[src/rtl/mips_mem_pkg.sv]
// Shared definitions for the CPU-side memory bus master.
//   mem_size_e  : access size encoding carried on cpu_size
//   bus_state_e : state encoding of the bus master FSM
package mips_mem_pkg;

   typedef enum logic [1:0] {
      SZ_BYTE = 2'd0,
      SZ_HALF = 2'd1,
      SZ_WORD = 2'd2,
      SZ_ILL  = 2'd3
   } mem_size_e;

   typedef enum logic [1:0] {
      ST_IDLE = 2'd0,
      ST_BUS  = 2'd1,
      ST_DONE = 2'd2
   } bus_state_e;

endpackage

[src/rtl/mem_lane_gen.sv]
// Combinational lane logic for a CPU access.
// Ports:
//   size       in  2   access size (byte/half/word, 3 illegal)
//   addr_lo    in  2   low byte-address bits
//   wdata      in  32  right-justified store data
//   byteenable out 4   active byte lanes
//   writedata  out 32  store data replicated across the active lanes
//   err        out 1   illegal size or misaligned address
import mips_mem_pkg::*;

module mem_lane_gen (
   input  logic [1:0]  size,
   input  logic [1:0]  addr_lo,
   input  logic [31:0] wdata,
   output logic [3:0]  byteenable,
   output logic [31:0] writedata,
   output logic        err
);

   always_comb begin
      byteenable = 4'b0000;
      writedata  = wdata;
      err        = 1'b0;
      case (size)
         SZ_BYTE: begin
            byteenable = 4'b0001 << addr_lo;
            writedata  = {4{wdata[7:0]}};
         end
         SZ_HALF: begin
            byteenable = addr_lo[1] ? 4'b1100 : 4'b0011;
            writedata  = {2{wdata[15:0]}};
            err        = addr_lo[0];
         end
         SZ_WORD: begin
            byteenable = 4'b1111;
            err        = |addr_lo;
         end
         default: err = 1'b1;
      endcase
   end

endmodule

[src/rtl/mem_bus_master.sv]
// CPU-to-memory bus master: turns a single CPU request into one
// read/write bus transaction with waitrequest stalls and a stall timeout.
// Ports:
//   clk, reset                         clock, synchronous active-high reset
//   cpu_req/we/addr/size/wdata   in    CPU request (sampled in IDLE only)
//   cpu_busy/done/err/rdata      out   CPU status and read data
//   address/read/write/byteenable/writedata  out  bus command
//   waitrequest/readdata         in    bus slave response
//
// state   | meaning
// --------+------------------------------------------------------
// ST_IDLE | waiting for cpu_req
// ST_BUS  | strobe asserted, waiting for waitrequest low or timeout
// ST_DONE | one-cycle cpu_done pulse (cpu_err set on error/timeout)
import mips_mem_pkg::*;

module mem_bus_master #(
   parameter int WAIT_LIMIT = 255
) (
   input  logic        clk,
   input  logic        reset,
   input  logic        cpu_req,
   input  logic        cpu_we,
   input  logic [31:0] cpu_addr,
   input  logic [1:0]  cpu_size,
   input  logic [31:0] cpu_wdata,
   output logic        cpu_busy,
   output logic        cpu_done,
   output logic        cpu_err,
   output logic [31:0] cpu_rdata,
   output logic [31:0] address,
   output logic        read,
   output logic        write,
   output logic [3:0]  byteenable,
   output logic [31:0] writedata,
   input  logic        waitrequest,
   input  logic [31:0] readdata
);

   // Abort fires on the stall cycle that brings the count up to WAIT_LIMIT.
   localparam logic [7:0] WAIT_LAST = 8'(WAIT_LIMIT - 1);

   bus_state_e  state;
   logic [7:0]  wait_cnt;
   logic [3:0]  lg_be;
   logic [31:0] lg_wd;
   logic        lg_err;

   mem_lane_gen u_lane (
      .size       (cpu_size),
      .addr_lo    (cpu_addr[1:0]),
      .wdata      (cpu_wdata),
      .byteenable (lg_be),
      .writedata  (lg_wd),
      .err        (lg_err)
   );

   always_ff @(posedge clk) begin
      if (reset) begin
         state      <= ST_IDLE;
         wait_cnt   <= 8'd0;
         cpu_busy   <= 1'b0;
         cpu_done   <= 1'b0;
         cpu_err    <= 1'b0;
         cpu_rdata  <= 32'd0;
         address    <= 32'd0;
         read       <= 1'b0;
         write      <= 1'b0;
         byteenable <= 4'd0;
         writedata  <= 32'd0;
      end else begin
         case (state)
            ST_IDLE: begin
               cpu_done <= 1'b0;
               cpu_err  <= 1'b0;
               if (cpu_req) begin
                  cpu_busy <= 1'b1;
                  if (lg_err) begin
                     // Bad accesses never reach the bus.
                     state    <= ST_DONE;
                     cpu_done <= 1'b1;
                     cpu_err  <= 1'b1;
                  end else begin
                     state      <= ST_BUS;
                     read       <= ~cpu_we;
                     write      <= cpu_we;
                     address    <= {cpu_addr[31:2], 2'b00};
                     byteenable <= lg_be;
                     writedata  <= lg_wd;
                     wait_cnt   <= 8'd0;
                  end
               end
            end
            ST_BUS: begin
               if (!waitrequest) begin
                  read     <= 1'b0;
                  write    <= 1'b0;
                  if (read) cpu_rdata <= readdata;
                  state    <= ST_DONE;
                  cpu_done <= 1'b1;
               end else begin
                  wait_cnt <= wait_cnt + 8'd1;
                  if (wait_cnt == WAIT_LAST) begin
                     read     <= 1'b0;
                     write    <= 1'b0;
                     state    <= ST_DONE;
                     cpu_done <= 1'b1;
                     cpu_err  <= 1'b1;
                  end
               end
            end
            ST_DONE: begin
               cpu_done <= 1'b0;
               cpu_err  <= 1'b0;
               cpu_busy <= 1'b0;
               state    <= ST_IDLE;
            end
            default: begin
               state    <= ST_IDLE;
               cpu_busy <= 1'b0;
            end
         endcase
      end
   end

endmodule
[config.mk]
export PLATFORM = asap7
export DESIGN_NAME = mem_bus_master
export DESIGN_NICKNAME = d
export VERILOG_FILES = /design/src/rtl/mips_mem_pkg.sv /design/src/rtl/mem_lane_gen.sv /design/src/rtl/mem_bus_master.sv
export SDC_FILE = /design/constraint.sdc
export NUM_CORES = 1
export LEC_CHECK = 0
export BUFFER_PORTS_ARGS = -buffer_cell BUFx2_ASAP7_75t_R
export CORE_MARGIN = 1
export CORE_UTILIZATION = 40
export CORNER = WC
export CTS_CLUSTER_SIZE = 16
export DETAILED_ROUTE_END_ITERATION = 6
export GPL_ROUTABILITY_DRIVEN = 0
export PLACE_DENSITY_LB_ADDON = 0.08
export SLEW_MARGIN = 15
export SYNTH_ARGS = -nofsm -noshare
export SYNTH_HDL_FRONTEND = slang
export SYNTH_HIERARCHICAL = 1
export SYNTH_MINIMUM_KEEP_SIZE = 0
export SYNTH_SLANG_ARGS = --single-unit
[constraint.sdc]
# times in ps, capacitances in fF
create_clock -name clk -period 610 [get_ports clk]
set_input_delay 152.5 -clock clk [delete_from_list [all_inputs] [get_ports clk]]
set_output_delay 152.5 -clock clk [all_outputs]
set_load 5 [all_outputs]
[asap7_excerpts/config.mk]
# Some lines of asap7/config.mk
# The design's config.mk overrides what is set with ?=.
export DONT_USE_CELLS          = *x1p*_ASAP7* *xp*_ASAP7*
export DONT_USE_CELLS          += SDF* ICG*
export MIN_ROUTING_LAYER       ?= M2
export MIN_CLK_ROUTING_LAYER   ?= M4
export MAX_ROUTING_LAYER       ?= M7
[asap7_excerpts/tech.lef]
# Some lines of asap7/lef/asap7_tech_1x_201209.lef
LAYER M1
  TYPE ROUTING ;
  DIRECTION VERTICAL ;
  PITCH 0.036 ;
  WIDTH 0.018 ;
END M1
LAYER M2
  TYPE ROUTING ;
  DIRECTION HORIZONTAL ;
  WIDTH 0.018 ;
  PITCH 0.045 0.036 ;
END M2
LAYER M3
  TYPE ROUTING ;
  DIRECTION VERTICAL ;
  PITCH 0.036 ;
  WIDTH 0.018 ;
END M3
LAYER M4
  TYPE ROUTING ;
  DIRECTION HORIZONTAL ;
  PITCH 0.048 ;
  WIDTH 0.024 ;
END M4
LAYER M5
  TYPE ROUTING ;
  DIRECTION VERTICAL ;
  PITCH 0.048 ;
  WIDTH 0.024 ;
END M5
LAYER M6
  TYPE ROUTING ;
  DIRECTION HORIZONTAL ;
  PITCH 0.064 ;
  WIDTH 0.032 ;
END M6
LAYER M7
  TYPE ROUTING ;
  DIRECTION VERTICAL ;
  PITCH 0.064 ;
  WIDTH 0.032 ;
  TYPE ROUTING ;
  DIRECTION VERTICAL ;
END M7
# Some lines of asap7/lef/asap7sc7p5t_28_R_1x_220121a.lef
SITE asap7sc7p5t
  CLASS CORE ;
  SIZE 0.054 BY 0.270 ;
END asap7sc7p5t
[asap7_excerpts/setRC.tcl]
# Some lines of asap7/setRC.tcl
# kohm/um and fF/um, for estimates until the routed wires are extracted.
set_layer_rc -layer M2 -resistance 4.62311E-02 -capacitance 1.84542E-01
set_layer_rc -layer M3 -resistance 3.63251E-02 -capacitance 1.53955E-01
set_layer_rc -layer M4 -resistance 2.03083E-02 -capacitance 1.89434E-01
set_layer_rc -layer M5 -resistance 1.93005E-02 -capacitance 1.71593E-01
set_layer_rc -layer M6 -resistance 1.18619E-02 -capacitance 1.76146E-01
set_layer_rc -layer M7 -resistance 1.25311E-02 -capacitance 1.47030E-01
set_wire_rc -signal -resistance 3.23151E-02 -capacitance 1.73323E-01
set_wire_rc -clock -resistance 5.13971E-02 -capacitance 1.44549E-01
[asap7_excerpts/cells.lib]
/* An excerpt, not the whole library; the values are those that the flow read. It holds, for a
   selection of cell families, the type with the most total area after synthesis. It also covers
   part of the worst setup path after synthesis. Delay tables are given for some arcs of that path.
   All files have the units and conditions of the first. Everything else is left out. */
/* asap7/lib/NLDM/asap7sc7p5t_INVBUF_RVT_SS_nldm_220122.lib.gz */
library (asap7sc7p5t_INVBUF_RVT_SS_nldm_211120) {
  delay_model : table_lookup;
  capacitive_load_unit (1,ff);
  leakage_power_unit : "1pW";
  time_unit : "1ps";
  voltage_unit : "1V";
  input_threshold_pct_fall : 50;
  input_threshold_pct_rise : 50;
  nom_temperature : 100;
  nom_voltage : 0.63;
  output_threshold_pct_fall : 50;
  output_threshold_pct_rise : 50;
  slew_lower_threshold_pct_fall : 10;
  slew_lower_threshold_pct_rise : 10;
  slew_upper_threshold_pct_fall : 90;
  slew_upper_threshold_pct_rise : 90;
  operating_conditions (PVT_0P63V_100C) {
    process : 1;
    temperature : 100;
    voltage : 0.63;
  }
  lu_table_template (delay_template_7x7_x1) {
    variable_1 : input_net_transition;
    variable_2 : total_output_net_capacitance;
  }
  cell (BUFx2_ASAP7_75t_R) {
    area : 0.0729;
    leakage_power () {
      value : 1885.9;
    }
    pin (Y) {
      direction : output;
      function : "A";
    }
    pin (A) {
      direction : input;
      capacitance : 0.5065;
      rise_capacitance : 0.5065;
      fall_capacitance : 0.506375;
    }
  }
  cell (BUFx3_ASAP7_75t_R) {
    area : 0.08748;
    pin (Y) {
      direction : output;
      function : "A";
      timing () {
        related_pin : "A";
        timing_sense : positive_unate;
        timing_type : combinational;
        cell_rise (delay_template_7x7_x1) {
          index_1 ("5, 10, 20, 40, 80, 160, 320");
          index_2 ("1.44, 2.88, 5.76, 11.52, 23.04, 46.08, 92.16");
          values ( \
            "21.6123, 25.3873, 32.0785, 44.7256, 69.5331, 118.873, 217.384", \
            "23.3848, 27.1437, 33.8478, 46.5008, 71.3093, 120.657, 219.173", \
            "27.1431, 30.8771, 37.5719, 50.2205, 75.0318, 124.384, 222.905", \
            "33.8486, 37.6256, 44.2903, 56.9299, 81.7746, 131.14, 229.669", \
            "43.5504, 47.4832, 54.324, 67.0602, 91.8163, 141.166, 239.709", \
            "57.0291, 61.3566, 68.4197, 81.1013, 105.991, 155.123, 253.688", \
            "75.1665, 80.082, 87.7301, 100.672, 125.284, 174.562, 273.628" \
          );
        }
      }
    }
    pin (A) {
      direction : input;
      capacitance : 0.587707;
      rise_capacitance : 0.587656;
      fall_capacitance : 0.587707;
    }
  }
  cell (INVx1_ASAP7_75t_R) {
    area : 0.04374;
    leakage_power () {
      value : 707.158;
    }
    pin (Y) {
      direction : output;
      function : "!A";
      timing () {
        related_pin : "A";
        timing_sense : negative_unate;
        timing_type : combinational;
        cell_rise (delay_template_7x7_x1) {
          index_1 ("5, 10, 20, 40, 80, 160, 320");
          index_2 ("0.72, 1.44, 2.88, 5.76, 11.52, 23.04, 46.08");
          values ( \
            "9.93603, 14.6233, 23.8787, 42.3144, 79.1168, 152.711, 299.817", \
            "11.7055, 16.4251, 25.6911, 44.1006, 80.8881, 154.471, 301.598", \
            "15.21, 20.0288, 29.3156, 47.7034, 84.4857, 158.116, 305.027", \
            "20.1677, 26.8262, 36.9058, 55.3468, 92.0173, 165.379, 312.396", \
            "26.7299, 36.0015, 49.924, 70.5385, 107.323, 180.453, 327.172", \
            "35.0102, 47.861, 67.3146, 96.2208, 137.845, 211.234, 357.597", \
            "45.5214, 63.2034, 89.6068, 130.32, 188.379, 272.288, 419.513" \
          );
        }
      }
    }
    pin (A) {
      direction : input;
      capacitance : 0.578766;
      rise_capacitance : 0.578766;
      fall_capacitance : 0.578112;
    }
  }
}
/* asap7/lib/NLDM/asap7sc7p5t_OA_RVT_SS_nldm_211120.lib.gz */
library (asap7sc7p5t_OA_RVT_SS_nldm_211120) {
  cell (OA211x2_ASAP7_75t_R) {
    area : 0.11664;
    leakage_power () {
      value : 2244.72;
    }
    pin (Y) {
      direction : output;
      function : "(A1 * B * C) + (A2 * B * C)";
    }
    pin (A1) {
      direction : input;
      capacitance : 0.452518;
      rise_capacitance : 0.450054;
      fall_capacitance : 0.452518;
    }
    pin (A2) {
      direction : input;
      capacitance : 0.481403;
      rise_capacitance : 0.481403;
      fall_capacitance : 0.480953;
    }
    pin (B) {
      direction : input;
      capacitance : 0.364942;
      rise_capacitance : 0.364942;
      fall_capacitance : 0.359935;
    }
    pin (C) {
      direction : input;
      capacitance : 0.375156;
      rise_capacitance : 0.375156;
      fall_capacitance : 0.368269;
    }
  }
}
/* asap7/lib/NLDM/asap7sc7p5t_SEQ_RVT_SS_nldm_220123.lib */
library (asap7sc7p5t_SEQ_RVT_SS_nldm_220123) {
  cell (DFFHQNx1_ASAP7_75t_R) {
    area : 0.2916;
    leakage_power () {
      value : 3148.24;
    }
    pin (QN) {
      direction : output;
      function : "IQN";
    }
    pin (CLK) {
      direction : input;
      capacitance : 0.446638;
      rise_capacitance : 0.446567;
      fall_capacitance : 0.446638;
    }
    pin (D) {
      direction : input;
      capacitance : 0.524726;
      rise_capacitance : 0.524726;
      fall_capacitance : 0.518657;
    }
    ff (IQN,IQNN) {
      clocked_on : "CLK";
      next_state : "!D";
    }
  }
}
/* asap7/lib/NLDM/asap7sc7p5t_SIMPLE_RVT_SS_nldm_211120.lib.gz */
library (asap7sc7p5t_SIMPLE_RVT_SS_nldm_211120) {
  cell (OR2x2_ASAP7_75t_R) {
    area : 0.08748;
    leakage_power () {
      value : 1874.86;
    }
    pin (Y) {
      direction : output;
      function : "(A) + (B)";
    }
    pin (A) {
      direction : input;
      capacitance : 0.473034;
      rise_capacitance : 0.464643;
      fall_capacitance : 0.473034;
    }
    pin (B) {
      direction : input;
      capacitance : 0.486821;
      rise_capacitance : 0.486821;
      fall_capacitance : 0.485815;
    }
  }
}
## Cells and area after synthesis, for the excerpt's cell types

Instances and area:

| cell type | count | total area (µm²) |
|---|---|---|
| DFFHQNx1 | 113 | 32.951 |
| OA211x2 | 100 | 11.664 |
| BUFx2 | 130 | 9.477 |
| OR2x2 | 66 | 5.774 |
| INVx1 | 111 | 4.855 |
| BUFx3 | 15 | 1.312 |
| types not in the excerpt (25) | 178 | 17.000 |
| all cells | 713 | 83.033 |

## Slew, load and delay along the worst setup path after synthesis

OpenSTA, ideal clock, no wires.

| launch | value |
|---|---|
| path kind | input to register |
| input arrival | 152.5 ps |

Arc by arc:

| cell type | pins | edge in and out | input slew (ps) | output load (fF) | cell delay (ps) | arrival at the output (ps) |
|---|---|---|---|---|---|---|
| BUFx2 | A to Y | fall to fall | 0.0 | 5.32 | 37.4 | 189.9 |
| OA21x2 | B to Y | fall to fall | 33.4 | 0.46 | 32.0 | 221.8 |
| OA22x2 | B1 to Y | fall to fall | 13.0 | 2.61 | 46.2 | 268.0 |
| INVx1 | A to Y | fall to rise | 24.7 | 0.89 | 17.6 | 285.6 |
| AND3x4 | B to Y | rise to rise | 20.5 | 3.47 | 44.8 | 330.4 |
| AND2x2 | B to Y | rise to rise | 24.4 | 1.60 | 34.9 | 365.3 |
| BUFx3 | A to Y | rise to rise | 20.4 | 4.91 | 35.7 | 401.0 |
| BUFx2 | A to Y | rise to rise | 29.5 | 4.81 | 44.9 | 445.9 |
| OA211x2 | A2 to Y | rise to rise | 39.9 | 0.51 | 43.6 | 489.5 |
| BUFx2 | A to Y | rise to rise | 17.9 | 0.52 | 25.8 | 515.3 |

| at the end point | value |
|---|---|
| data arrival time | 515.3 ps |
| required time | 582.4 ps |
| slack | 67.1 ps |

==> key figures <==
Status
  – Status: finished, final reports clean

Finish
  – Fraction of final layout cells sized beyond drive strength 1: 0.585
  – ANT cells: 0
  – Post-route design area: 97.7 sq um
  – Commonest non-fill, non-tap cells in the layout: BUFx2, DFFHQNx1, INVx1, OA211x2, OR2x2
  – Syn-to-layout area delta: 17.7%
  – Most common cell after layout, fill and taps aside: BUFx2
  – Nets: 904

Clocking
  – Number of resized instances in the post-cts repair step: 0
  – CTS Buf Count: 17
  – Deepest level of the CTS H-tree: 4
  – Cts-stage hold buffer count: 0
  – Reg clk slew, reported paths: 22 ps
  – TritonCTS clock tree: built
  – Number of sinks driven by the clock tree: 113
  – # Post-CTS Setup Buffers: 0
  – Source-to-sink clock delay at the later pin of the worst-skew pair: 120 ps
  – Clk root buf: BUFx4
  – Maximum buffer depth of the clock tree: 2

Worst hold path
  – HP Class: input pin to flip-flop
  – Hold depth: 2
  – Min-Delay Endpoint: read
  – Hold Crit Start: reset

Yosys
  – Synthesized area divided by synthesized cell count: 0.116 sq um
  – Synthesis Warnings: 33
  – Distinct cell type count after synthesis: 31
  – Largest area contributor in the netlist: DFFHQNx1
  – Instance count of the mapped netlist: 713
  – Ys flop type: DFFHQNx1
  – Top area cells in the synthesized netlist: DFFHQNx1, OA211x2, BUFx2, OR2x2, INVx1
  – Post-synthesis sequential element count: 113
  – Sequential cell area fraction in the yosys report: 0.397
  – Proportion of netlist area held by the largest area contributor: 0.397
  – Cell area after technology mapping: 83.0 sq um
  – Async S/R FF share, synth: 0

Detailed routing
  – Number of remaining DRC errors: 0
  – Number of DRC markers in iteration 0: 104
  – DRT Wirelength: 1850 microns
  – Remaining number of nets flagged by the antenna check after routing: 0
  – Avg Vias per Cell: 6.36
  – Routed vias: 5847
  – Routed length per placed instance: 2.01 microns
  – Pre-antenna DRT Iters: 4

Setup path
  – Critical Setup Path Class: flip-flop to flip-flop
  – Req. time, crit path: 707 ps
  – Count of cells along the worst register-to-register path: 5
  – R2R setup slack: 114 ps
  – Type of origin of the critical path: flip-flop
  – Data arrival, critical path: 593 ps
  – Top cell family by delay on the critical path: simple AND/OR/NAND/NOR gates
  – Maximum fanout along the worst path: 34
  – Cell with the largest stage delay on the worst path: DFFHQNx1
  – Chain of cells forming the critical path: INVx3 > OR4x1 > BUFx6f > NAND2x1 > OA211x2
  – Delay contributed by the slowest stage of the critical path: 135 ps
  – Buffering stage count on the worst path with inverters included: 2
  – Critical path capture point type: flip-flop
  – Worst R2R Start: state[1]
  – R2R Path End: cpu_rdata[24]

Place
  – IO buf count: 205
  – Area after DPL: 91.0 sq um
  – Post-DP HPWL: 1390 microns

STA
  – Hold Violations, Final: 0
  – Tcrit/Tclk final: 0.814
  – Slew of the pin with the lowest slew margin: 219 ps
  – Max frequency: 2010 MHz
  – Unrepaired setup endpoints after global routing: no
  – Max_slew headroom: 0.317
  – Setup TNS: 0 ps
  – Post-route clock skew: 7.83 ps
  – Minimum period implied by the final worst setup slack: 496 ps
  – Final number of setup-violating endpoints: 0
  – Hold WS: 62.9 ps
  – Total count of max-transition violations in the final report: 0

Global routing
  – Via count of the first global-routing pass: 5746
  – Remaining global-route overflow: 0
  – Global-route wire length before repair: 2870 microns
  – Maximum number of pins on one net before global-route repair: 60
  – Combined global-route utilization of all metal layers: 0.0841

Floorplanning
  – Row cnt: 53
  – Core area: 206 sq um
  – Vertical die dimension: 16.4 microns
  – Area of the die: 269 sq um
  – Width of the chip: 16.4 microns
  – I/O pin count: 208
  – Effective utilization at floorplan: 0.404

Job
  – Max capacitance violation total: 0

Power
  – LEAKAGE: 1370 nW
  – Power per cell area: 5400 mW/mm^2
  – Maximum ir drop on the vdd rail: 1.91 mV
  – Total power of the final layout: 528 uW
## per-layer routing
layer,wire (microns),track usage,vias up,part of all wire
M6,0,0,0,0
M2,776,0.195,3027,0.42
M3,762,0.147,348,0.41
M5,116,0.0354,0,0.063
M4,196,0.0384,112,0.11
M1,-,-,2360,-
M7,0,0,-,0
## report_power, final
group | leakage [nW] | internal [mW] | total [mW] | switching (mW)
Combinational | 936 | 0.0392 | 0.0868 | 0.0467
Sequential | 298 | 0.188 | 0.191 | 0.00322
Clock | 139 | 0.173 | 0.250 | 0.0768
Total | 1370 | 0.400 | 0.528 | 0.127
## metrics by stage
| step | instances | setup slack [ps] | util |
|---|---|---|---|
| 2_1_floorplan | 714 | 67.1 | - |
| 3_3_place_gp | 888 | 68.0 | 0.443 |
| 3_5_place_dp | 888 | 62.1 | 0.443 |
| 4_1_cts | 920 | 115 | 0.475 |
| 5_1_grt | 920 | 95.7 | 0.475 |
| 6_report | 920 | 114 | 0.475 |
## registers in the layout, indices dropped and copies added (netlist names), 2 cells and up
name and cells:
address 30, byteenable 4, cpu_rdata 32, state 2
wait_cnt 8, writedata 32
## layout make-up
cell class	count	area (sq um)
fill	1087	108
multi-input combinational	334	33.4
sequential	113	33.0
timing repair buffer	219	16.4
clock buffer	27	6.21
inverter	114	5.07
tap	106	3.09
clock inverter	5	0.467
tie	2	0.0875
## kinds of logic after synthesis
| group | synth area share |
|---|---|
| xor gates and xnor gates | 0.00579 |
| other | 0.000527 |
| buffers and inverters | 0.200 |
| DFF | 0.397 |
| and+or+nand+nor | 0.175 |
| AOI/OAI and AO/OA | 0.222 |
## worst register-to-register path, delay by kind of cell (launching register included)
| kind | cells | stage delay [ps] |
|---|---|---|
| AO/OA/AOI/OAI | 1 | 42 |
| buffers and inverters | 2 | 132 |
| flip-flops | 1 | 135 |
| AND/OR/NAND/NOR | 2 | 163 |
## cell usage after synthesis, types with 4 or more instances
library cell / number
OR2x2: 66
OR4x1: 4
AO21x1: 40
OA211x2: 100
OA21x2: 18
AND3x1: 8
NOR2x1: 4
OR3x1: 8
AND2x2: 29
BUFx3: 15
DFFHQNx1: 113
AOI21x1: 5
INVx1: 111
BUFx2: 130
NAND2x1: 38
## worst max path at each step
stage          cells after the start   startpoint  slack, ps       endpoint
2_1_floorplan                     10  cpu_size[1]         67    address[10]
3_3_place_gp                       8  cpu_addr[0]         68    address[28]
3_5_place_dp                       8  cpu_addr[0]         62    address[30]
4_1_cts                            5     state[1]        115  cpu_rdata[26]
5_1_grt                            5     state[1]         96  cpu_rdata[26]
6_report                           5     state[1]        114  cpu_rdata[24]
(Power assumes the default switching activity.)
